`src/rtl/td4x_cpu_if.sv`:
```
// Instruction-fetch bus between the td4x core (master) and its program ROM (slave).
// instr_valid low stalls the core for that cycle.
interface td4x_cpu_if #(
  parameter int DW = 4,
  parameter int AW = 4
);
  localparam int IW = 4 + DW;

  logic [AW-1:0] pc_addr;
  logic [IW-1:0] instr_data;
  logic          instr_valid;

  modport master (output pc_addr, input instr_data, input instr_valid);
  modport slave  (input pc_addr, output instr_data, output instr_valid);
endinterface

```
`src/rtl/td4x_cpu.sv`:
```
// Single-cycle accumulator core: every enabled, valid fetch retires on the same edge.
// One adder serves ADD/MOV/IN/OUT; the data movers add zero, so their carry is 0.
module td4x_cpu #(
  parameter int DW = 4,
  parameter int AW = 4
) (
  input  logic              clk,
  input  logic              rst,
  input  logic              ena,
  td4x_cpu_if.master        fetch,
  input  logic [DW-1:0]     port_i,
  output logic [DW-1:0]     port_o,
  output logic              cf,
  output logic              halted
);
  localparam int IW = 4 + DW;

  localparam logic [3:0] OP_ADD_AI = 4'b0000, OP_ADD_BI = 4'b0101, OP_ADD_AB = 4'b1000,
                         OP_MOV_AI = 4'b0011, OP_MOV_BI = 4'b0111, OP_MOV_AB = 4'b0001,
                         OP_MOV_BA = 4'b0100, OP_IN_A   = 4'b0010, OP_IN_B   = 4'b0110,
                         OP_OUT_B  = 4'b1001, OP_OUT_I  = 4'b1011, OP_JMP    = 4'b1111,
                         OP_JNC    = 4'b1110, OP_JC     = 4'b1100, OP_HLT    = 4'b1101,
                         OP_NOP    = 4'b1010;

  logic [DW-1:0] a_q, a_d, b_q, b_d, out_q, out_d;
  logic [AW-1:0] pc_q, pc_d;
  logic          cf_q, cf_d, halt_q, halt_d;

  logic [IW-1:0] instr;
  logic [3:0]    op;
  logic [DW-1:0] im, src, opnd;
  logic [DW:0]   sum;
  logic [AW-1:0] tgt;
  logic          exec, wr_a, wr_b, wr_o, upd_cf, jmp, hlt;

  assign instr = fetch.instr_data;
  assign op    = instr[IW-1:IW-4];
  assign im    = instr[DW-1:0];
  assign exec  = ena & fetch.instr_valid & ~halt_q;
  assign sum   = {1'b0, src} + {1'b0, opnd};
  // Truncates when AW<=DW, zero-extends otherwise.
  assign tgt   = AW'(im);

  always_comb begin
    src = '0; opnd = '0;
    wr_a = 1'b0; wr_b = 1'b0; wr_o = 1'b0;
    upd_cf = 1'b1; jmp = 1'b0; hlt = 1'b0;
    case (op)
      OP_ADD_AI: begin src = a_q;    opnd = im;  wr_a = 1'b1; end
      OP_ADD_BI: begin src = b_q;    opnd = im;  wr_b = 1'b1; end
      OP_ADD_AB: begin src = a_q;    opnd = b_q; wr_a = 1'b1; end
      OP_MOV_AI: begin opnd = im;    wr_a = 1'b1; end
      OP_MOV_BI: begin opnd = im;    wr_b = 1'b1; end
      OP_MOV_AB: begin src = b_q;    wr_a = 1'b1; end
      OP_MOV_BA: begin src = a_q;    wr_b = 1'b1; end
      OP_IN_A:   begin src = port_i; wr_a = 1'b1; end
      OP_IN_B:   begin src = port_i; wr_b = 1'b1; end
      OP_OUT_B:  begin src = b_q;    wr_o = 1'b1; end
      OP_OUT_I:  begin opnd = im;    wr_o = 1'b1; end
      OP_JMP:    jmp = 1'b1;
      OP_JNC:    jmp = ~cf_q;
      OP_JC:     jmp = cf_q;
      OP_HLT:    hlt = 1'b1;
      OP_NOP:    upd_cf = 1'b0;
      default:   upd_cf = 1'b0;
    endcase
  end

  always_comb begin
    a_d = a_q; b_d = b_q; out_d = out_q;
    pc_d = pc_q; cf_d = cf_q; halt_d = halt_q;
    if (exec) begin
      if (wr_a)   a_d   = sum[DW-1:0];
      if (wr_b)   b_d   = sum[DW-1:0];
      if (wr_o)   out_d = sum[DW-1:0];
      if (upd_cf) cf_d  = sum[DW];
      if (hlt)      halt_d = 1'b1;
      else if (jmp) pc_d   = tgt;
      else          pc_d   = pc_q + AW'(1);
    end
  end

  always_ff @(posedge clk) begin
    if (rst) begin
      a_q <= '0; b_q <= '0; out_q <= '0;
      pc_q <= '0; cf_q <= 1'b0; halt_q <= 1'b0;
    end else begin
      a_q <= a_d; b_q <= b_d; out_q <= out_d;
      pc_q <= pc_d; cf_q <= cf_d; halt_q <= halt_d;
    end
  end

  assign fetch.pc_addr = pc_q;
  assign port_o        = out_q;
  assign cf            = cf_q;
  assign halted        = halt_q;
endmodule
```
`src/flat_wrapper.sv`:
```
// flat-port wrapper written by rule: the top's interface ports become plain ports
module td4x_cpu_flat 
#(
  parameter int DW = 4,
  parameter int AW = 4
)
  (clk, rst, ena, port_i, port_o, cf, halted, fetch_pc_addr, fetch_instr_data, fetch_instr_valid);
  td4x_cpu_if #(.DW(DW), .AW(AW)) fetch_i ();
  input  logic clk;
  input  logic rst;
  input  logic ena;
  input  logic [DW-1:0] port_i;
  output logic [DW-1:0] port_o;
  output logic cf;
  output logic halted;
  output wire logic [$bits(fetch_i.pc_addr)-1:0] fetch_pc_addr;
  input wire logic [$bits(fetch_i.instr_data)-1:0] fetch_instr_data;
  input wire logic [$bits(fetch_i.instr_valid)-1:0] fetch_instr_valid;
  assign fetch_pc_addr = fetch_i.pc_addr;
  assign fetch_i.instr_data = fetch_instr_data;
  assign fetch_i.instr_valid = fetch_instr_valid;
  td4x_cpu #(.DW(DW), .AW(AW)) u_core (.clk(clk), .rst(rst), .ena(ena), .fetch(fetch_i), .port_i(port_i), .port_o(port_o), .cf(cf), .halted(halted));
endmodule
```
`config.mk`:
```
export PLATFORM = asap7
export DESIGN_NAME = td4x_cpu_flat
export DESIGN_NICKNAME = d
export VERILOG_FILES = /design/src/rtl/td4x_cpu_if.sv /design/src/rtl/td4x_cpu.sv /design/src/flat_wrapper.sv
export SDC_FILE = /design/constraint.sdc
export NUM_CORES = 1
export LEC_CHECK = 0
export ABC_CLOCK_PERIOD_IN_PS = 320
export BUFFER_PORTS_ARGS = -buffer_cell BUFx2_ASAP7_75t_R
export CAP_MARGIN = 10
export CORE_AREA = 1 1 7.3 7.5
export CORNER = TC
export DETAILED_ROUTE_END_ITERATION = 10
export DIE_AREA = 0 0 8.3 8.5
export PLACE_DENSITY = 0.76
export SLEW_MARGIN = 20
export SYNTH_ARGS = -nofsm -noshare
export SYNTH_HDL_FRONTEND = slang
export SYNTH_SLANG_ARGS = --single-unit
```
`constraint.sdc`:
```
# times in ps, capacitances in fF
create_clock -name clk -period 320 [get_ports clk]
set_clock_uncertainty 10 [all_clocks]
set_input_delay 64 -clock clk [delete_from_list [all_inputs] [get_ports clk]]
set_output_delay 64 -clock clk [all_outputs]
set_load 0.5 [all_outputs]
```
==> impl_table.tex, run 1 <==
\begin{tabular}{lr}
\hline
Metric & Value \\
\hline
\multicolumn{2}{l}{\textbf{GRT}} \\
M2 routing resource usage after global routing & 0.1502 \\
Total GRT Usage & 0.07836 \\
Busiest layer in global routing & M3 \\
Wire length of the first global-routing pass & 696 um \\
Maximum number of pins on one net before global-route repair & 14 \\
Routing usage on M3 & 0.1811 \\
Sum of overflow across all layers after global routing & 0 \\
M4 track demand over resource in global routing & 0.02323 \\
Vias in the first global route & 1597 \\
\multicolumn{2}{l}{\textbf{Synthesis}} \\
Simple-gate share of the synthesized area & 0.2654 \\
Share of async-settable or async-resettable flops after synthesis & 0 \\
Ys Warns & 1 \\
Top cell type's share of synthesized area & 0.2707 \\
Synthesized netlist net count & 180 \\
Area share of xor/xnor cells in the synthesized design & 0.03308 \\
Sequential share of the synthesized area & 0.2707 \\
Cell taking the most area after synthesis & DFFHQNx1 \\
Main combinational cell family by area after synthesis & compound AO/OA/AOI/OAI gates \\
Cell area after synthesis & 19.39 sq um \\
Cells after synthesis & 163 \\
Count of state elements after synthesis & 18 \\
Main area contributors after synthesis & DFFHQNx1, NAND2x1, OA211x2 \\
Compound-gate portion of the synthesized area & 0.3158 \\
Post-synthesis share of cell area spent on full adders, half adders and majority gates & 0.02406 \\
Most used DFF post-synth & DFFHQNx1 \\
Synthesized area per cell & 0.1190 sq um \\
Count of distinct cell types in the synthesized netlist & 35 \\
\multicolumn{2}{l}{\textbf{Status}} \\
Result of the run & finished clean \\
\multicolumn{2}{l}{\textbf{Route}} \\
Initial drt markers & 31 \\
DR DRC count & 0 \\
Detailed-route via count & 1652 \\
Average vias per placed instance & 6.530 \\
Routed wire length & 424 um \\
Final antenna-violating net count & 0 \\
Detailed-routing iteration count for the pre-antenna-repair pass & 3 \\
Post-DR wirelength/cell & 1.676 um \\
\multicolumn{2}{l}{\textbf{STA}} \\
Worst max-slew margin expressed relative to the limit & 0.7458 \\
Final clock period utilization by the worst path & 0.9352 \\
Setup repair after global routing missed its margin & false \\
Worst-Margin Slew & 81.35 ps \\
Post-layout worst setup margin & 20.72 ps \\
Final period demand of the worst path & 299.3 ps \\
Total count of max-transition violations in the final report & 0 \\
Count of final setup violators & 0 \\
Hold Fails Final Rpt & 0 \\
Achievable Freq & 3.341 GHz \\
\multicolumn{2}{l}{\textbf{Place}} \\
Number of buffer cells added on primary ports & 25 \\
HPWL after detailed placement & 354.8 um \\
Place WS & -30.13 ps \\
Routability congestion estimate from global placement & 0.5185 \\
\multicolumn{2}{l}{\textbf{Clock network}} \\
Count of H-tree levels built during CTS & 1 \\
CTS tree & done \\
Clock-pin slew of the registers on the worst-case setup and hold paths & 33 ps \\
Insertion delay of the later-clocked pin in the worst-skew pair & 46 ps \\
Postcts setup bufs & 0 \\
Number of buffers added by the clock tree synthesis step & 3 \\
Number of buffers inserted by hold repair at cts & 0 \\
Clock tree root driver cell & BUFx2 \\
Count of cells resized by post-cts repair & 0 \\
Largest buffer count on any clock path & 2 \\
Number of clock sinks & 18 \\
\multicolumn{2}{l}{\textbf{Power}} \\
VDD IR-drop max & 2012 uV \\
PwrDens & 6293 nW/um\^{}2 \\
Overall power after layout & 0.0001523 W \\
P\_leak & 22.45 nW \\
\multicolumn{2}{l}{\textbf{Run}} \\
Maxcap violations & 0 \\
\multicolumn{2}{l}{\textbf{Worst hold path}} \\
Worst-case hold path end point & u\_core.halted \\
Class of the tightest hold or removal check & input port to flop \\
Cell count of the worst hold path & 2 \\
Startpoint of the tightest hold check path & rst \\
\multicolumn{2}{l}{\textbf{Worst setup path}} \\
Critical Path, Cell by Cell & BUFx2, INVx1, AND3x1, OA33x2, FAx1, XNOR2x2, XNOR2x2, OA211x2 \\
Flop2flop setup slack & 23 ps \\
Worst path bufs/invs & 2 \\
Endpoint kind of the worst setup timing path & flop \\
Start of the worst register-to-register path & u\_core.b\_q[0] \\
Worst-path cell with the longest stage delay & OA33x2 \\
WP data required & 344 ps \\
Category of the most critical setup path & input port to flop \\
Endpoint of the most critical register-to-register path & u\_core.a\_q[2] \\
Kind of cell adding the most delay to the critical path & XOR/XNOR gates \\
Slowest cell delay on critical path & 44 ps \\
Arrival time at the worst endpoint & 324 ps \\
Crit-path max FO & 9 \\
Depth of the most critical reg-to-reg path & 7 \\
Startpoint type of the worst setup path & input port \\
Cell seen most often among critical-path stages & XNOR2x2 \\
\multicolumn{2}{l}{\textbf{Final layout}} \\
Net total in the final layout & 225 \\
Commonest non-fill, non-tap cells in the layout & BUFx2, INVx1, BUFx3, DFFHQNx1, NAND2x1 \\
Share of post-route cells with drive strength above 1 & 0.4734 \\
Final core utilization & 0.6222 \\
Most common library cell in the layout ignoring fill and taps & BUFx2 \\
Inserted Diodes & 0 \\
Growth of design area from synthesis to finish & 24.81\% \\
\multicolumn{2}{l}{\textbf{Die}} \\
Overall die height & 8.500 um \\
Area enclosed by the die boundary & 70.55 sq um \\
Std-Cell Core Area & 38.90 sq um \\
Number of I/O pins & 26 \\
Total number of placement rows & 23 \\
Die span in x & 8.300 um \\
Initial Utilization & 0.4985 \\
\hline
\end{tabular}
-- how the worst max path moves through the flow --
stage | from | endpoint | depth (start not counted) | slack (ps)
floorplan | fetch_instr_data[5] | u_core.a_q[2] | 8 | -9
global placement | fetch_instr_data[5] | u_core.port_o[2] | 8 | -26
detailed placement | fetch_instr_data[4] | u_core.a_q[2] | 8 | -30
CTS | u_core.b_q[0] | u_core.a_q[2] | 7 | 23
global route | u_core.b_q[0] | u_core.a_q[2] | 7 | 17
finish | fetch_instr_data[4] | u_core.a_q[2] | 8 | 21
-- layer usage --
metal,up-vias,routed length (um)
M7,-,0
M6,0,0
M5,0,20
M4,20,26
M3,89,227
M2,882,150
M1,661,-
-- worst register-to-register path, stage by stage (launching register included) --
cell and delay (ps):
DFFHQNx1 62, INVx1 16, AND4x1 21, OA33x2 46, FAx1 33, XNOR2x2 43
XNOR2x2 31, OA211x2 27
-- kinds of logic after synthesis --
| logic type | count (synthesis) |
|---|---|
| flip-flops | 18 |
| AO/OA/AOI/OAI | 51 |
| buffers and inverters | 32 |
| AND/OR/NAND/NOR | 55 |
| adder cells (fa/ha/maj) | 3 |
| XOR/XNOR | 4 |
-- state kept, by name, indices dropped and copies added (netlist names) --
name and cells:
u_core.halted 1, u_core.a_q 4, u_core.b_q 4, u_core.cf 1, u_core.fetch.pc_addr 4, u_core.port_o 4
-- per-stage QoR --
| stage | std cells | TNS [ps] | hold slack [ps] | instance area, sq um |
|---|---|---|---|---|
| floorplan | 163 | -26.55 | 50.14 | 19.57 |
| detailed placement | 249 | -125.0 | 52.30 | 23.87 |
| global route | 253 | 0 | 27.33 | 24.20 |
| global placement | 249 | -94.33 | 51.47 | 23.87 |
| finish | 253 | 0 | 28.60 | 24.20 |
| CTS | 253 | 0 | 27.98 | 24.20 |
-- synth_stat cells (3+ instances only) --
master,instances
INVx1,25
DFFHQNx1,18
NAND2x1,15
OA211x2,11
AO21x1,9
OA21x2,9
OR3x1,8
AND3x1,7
AOI21x1,7
NOR2x1,6
AND2x2,5
AND4x2,4
BUFx2,4
AOI22x1,3
OR2x2,3
OR4x1,3
XNOR2x2,3
-- where the power goes --
part / internal (W) / leakage [nW] / switching, W / total [W]
Sequential: 0.0000693 / 3.98 / 0.00000205 / 0.0000713
Clock: 0.0000154 / 0.341 / 0.0000216 / 0.0000369
Combinational: 0.0000220 / 18.1 / 0.0000221 / 0.0000440
-- cell type report --
class | count | area [sq um]
timing repair buffer | 47 | 3.747
multi-input combinational | 113 | 12.44
sequential | 18 | 5.249
inverter | 25 | 1.094
clock buffer | 4 | 0.3353
tap | 46 | 1.341
fill | 228 | 14.70
(Power assumes the default switching activity.)
==> inputs of run 2 (changes only) <==
Settings changed: ABC_CLOCK_PERIOD_IN_PS 320 to 297, CORE_AREA 1 1 7.3 7.5 to 1 1 7 7.2, DIE_AREA 0 0 8.3 8.5 to 0 0 8 8.2, PLACE_DENSITY 0.76 to 0.79.
Clock period 320 ps to 297 ps, I/O delays scaled along.
==> run 2 against run 1 <==
  * Count of clock-buffer cells in the layout unchanged
  * Worst setup slack worse by 19 ps
  * Sequential share of layout area down 0.052 points
  * Largest cell class unchanged
  * Largest power group unchanged
==> impl_table.tex, run 2 (same netlist as run 1, synthesis figures left out) <==
\begin{tabular}{lr}
\hline
Metric & Value \\
\hline
\multicolumn{2}{l}{\textbf{Clock network}} \\
Count of cells resized by post-cts repair & 0 (unchanged) \\
Clock-pin slew of the registers on the worst-case setup and hold paths & 32 ps (was 33 ps) \\
Clock tree root driver cell & BUFx2 (unchanged) \\
Number of buffers added by the clock tree synthesis step & 3 (unchanged) \\
Count of H-tree levels built during CTS & 1 (unchanged) \\
Insertion delay of the later-clocked pin in the worst-skew pair & 46 ps (about the same) \\
Number of clock sinks & 18 (unchanged) \\
CTS tree & done (unchanged) \\
Largest buffer count on any clock path & 2 (unchanged) \\
\multicolumn{2}{l}{\textbf{Route}} \\
Detailed-route via count & 1637 (was 1652) \\
Initial drt markers & 32 (was 31) \\
Post-DR wirelength/cell & 1.645 um (was 1.676 um) \\
Average vias per placed instance & 6.522 (was 6.530) \\
DR DRC count & 0 (unchanged) \\
Routed wire length & 413 um (was 424 um) \\
Final antenna-violating net count & 0 (unchanged) \\
Detailed-routing iteration count for the pre-antenna-repair pass & 2 (was 3) \\
\multicolumn{2}{l}{\textbf{GRT}} \\
Vias in the first global route & 1635 (was 1597) \\
Wire length of the first global-routing pass & 684 um (was 696 um) \\
Total GRT Usage & 0.08013 (was 0.07836) \\
Maximum number of pins on one net before global-route repair & 14 (unchanged) \\
Sum of overflow across all layers after global routing & 0 (unchanged) \\
\multicolumn{2}{l}{\textbf{Worst setup path}} \\
Endpoint of the most critical register-to-register path & u\_core.a\_q[2] (unchanged) \\
WP data required & 320 ps (was 344 ps) \\
Worst path bufs/invs & 1 (was 2) \\
Endpoint kind of the worst setup timing path & flop (unchanged) \\
Worst-path cell with the longest stage delay & AO33x2 (was OA33x2) \\
Crit-path max FO & 6 (was 9) \\
Arrival time at the worst endpoint & 319 ps (was 324 ps) \\
Start of the worst register-to-register path & u\_core.b\_q[0] (unchanged) \\
Startpoint type of the worst setup path & input port (unchanged) \\
Slowest cell delay on critical path & 44 ps (about the same) \\
Flop2flop setup slack & 2 ps (was 23 ps) \\
Critical Path, Cell by Cell & BUFx2, OR2x2, AO33x2, OR2x2, FAx1, XNOR2x2, XNOR2x2, OA211x2 (was BUFx2, INVx1, AND3x1, OA33x2, FAx1, XNOR2x2, XNOR2x2, OA211x2) \\
Kind of cell adding the most delay to the critical path & XOR/XNOR gates (unchanged) \\
Depth of the most critical reg-to-reg path & 7 (unchanged) \\
Category of the most critical setup path & input port to flop (unchanged) \\
\multicolumn{2}{l}{\textbf{Final layout}} \\
Inserted Diodes & 0 (unchanged) \\
Post-route cell area & 24.26 sq um (was 24.20 sq um) \\
Share of post-route cells with drive strength above 1 & 0.4734 (unchanged) \\
Growth of design area from synthesis to finish & 25.12\% (was 24.81\%) \\
Commonest non-fill, non-tap cells in the layout & BUFx2, INVx1, BUFx3, DFFHQNx1, NAND2x1 (unchanged) \\
Net total in the final layout & 225 (unchanged) \\
Finished Layout Cells & 251 (was 253) \\
Most common library cell in the layout ignoring fill and taps & BUFx2 (unchanged) \\
Final core utilization & 0.6876 (was 0.6222) \\
\multicolumn{2}{l}{\textbf{STA}} \\
Count of final setup violators & 0 (unchanged) \\
Total count of max-transition violations in the final report & 0 (unchanged) \\
Worst max-slew margin expressed relative to the limit & 0.7366 (was 0.7458) \\
Final clock period utilization by the worst path & 0.9956 \\
Setup repair after global routing missed its margin & true (was false) \\
Post-layout worst setup margin & 1.304 ps (was 20.72 ps) \\
Final TNS setup & 0 ps (unchanged) \\
Final period demand of the worst path & 295.7 ps \\
Worst-Margin Slew & 84.29 ps (was 81.35 ps) \\
Hold Fails Final Rpt & 0 (unchanged) \\
Achievable Freq & 3.382 GHz \\
\multicolumn{2}{l}{\textbf{Power}} \\
VDD IR-drop max & 1892 uV (was 2012 uV) \\
PwrDens & 6747 nW/um\^{}2 (was 6293 nW/um\^{}2) \\
P\_leak & 22.86 nW (was 22.45 nW) \\
\multicolumn{2}{l}{\textbf{Die}} \\
Total number of placement rows & 22 (was 23) \\
Initial Utilization & 0.5496 (was 0.4985) \\
Overall die height & 8.200 um (was 8.500 um) \\
Std-Cell Core Area & 35.28 sq um (was 38.90 sq um) \\
Area enclosed by the die boundary & 65.60 sq um (was 70.55 sq um) \\
Die span in x & 8 um (was 8.300 um) \\
Number of I/O pins & 26 (unchanged) \\
\multicolumn{2}{l}{\textbf{Place}} \\
Number of instances in the placed design & 246 (was 249) \\
HPWL after detailed placement & 338.8 um (was 354.8 um) \\
Number of buffer cells added on primary ports & 25 (unchanged) \\
Routability congestion estimate from global placement & 0.4904 (was 0.5185) \\
Post-placement cell area & 23.84 sq um (was 23.87 sq um) \\
Place WS & -48.44 ps (was -30.13 ps) \\
\multicolumn{2}{l}{\textbf{Run}} \\
Maxcap violations & 0 (unchanged) \\
\multicolumn{2}{l}{\textbf{Status}} \\
Result of the run & finished clean (unchanged) \\
\multicolumn{2}{l}{\textbf{Worst hold path}} \\
Cell count of the worst hold path & 2 (unchanged) \\
Class of the tightest hold or removal check & input port to flop (unchanged) \\
Startpoint of the tightest hold check path & rst (unchanged) \\
Worst-case hold path end point & u\_core.halted (unchanged) \\
\hline
\end{tabular}
## run 2: layer usage
layer / up-vias / global-route usage / wire length, um
M1: 661 / - / -
M2: 870 / 0.1532 / 143
M3: 86 / 0.1784 / 215
M4: 20 / 0.02334 / 31
M5: 0 / 0.03371 / 23
M6: 0 / 0 / 0
M7: - / 0 / 0
## run 2: timing repair
| action | CTS | global route |
|---|---|---|
| endpoints found under the setup margin | 0 | 3 |
| hold endpoints to repair | 0 | 0 |
| hold buffers | 0 | 0 |
| setup buffers | 0 | 1 |
## run 2: layout make-up
cell class,instances,area [sq um]
inverters,25,1.094
well taps,44,1.283
multi-input cells,113,12.44
clock buffers,4,0.3353
flip-flops and latches,18,5.249
repair buffers,47,3.864
fillers,202,11.02
## run 2: worst max path at each step
stage,slack (ps),cells after the start,endpoint,from
after floorplan,-28,8,u_core.a_q[2],fetch_instr_data[5]
after global placement,-46,8,u_core.port_o[2],fetch_instr_data[5]
after detailed placement,-48,8,u_core.a_q[2],fetch_instr_data[5]
after CTS,0.7,7,u_core.a_q[2],u_core.b_q[0]
after global routing,-4,7,u_core.port_o[2],u_core.b_q[0]
final,1,8,u_core.a_q[2],fetch_instr_data[5]
## run 2: through the flow
step / power [W] / hold WS, ps
floorplan: 0.0001131 / 50.14
global placement: 0.0001262 / 51.97
detailed placement: 0.0001269 / 51.44
CTS: 0.0001638 / 23.95
global route: 0.0001686 / 22.47
finish: 0.0001637 / 23.63
## run 2: report_power, final
group	total, W	internal, W	switching (W)
clock network	0.0000393	0.0000166	0.0000228
logic	0.0000475	0.0000237	0.0000238
registers	0.0000769	0.0000747	0.00000219
total	0.000164	0.000115	0.0000487
## run 2: worst register-to-register path: cells and delay by family (launching register included)
family / cells / stage delay (ps)
compound gates: 2 / 72
xor+xnor: 2 / 74
fa+ha+maj: 1 / 31
buf+inv: 1 / 14
flops: 1 / 61
simple gates: 1 / 21
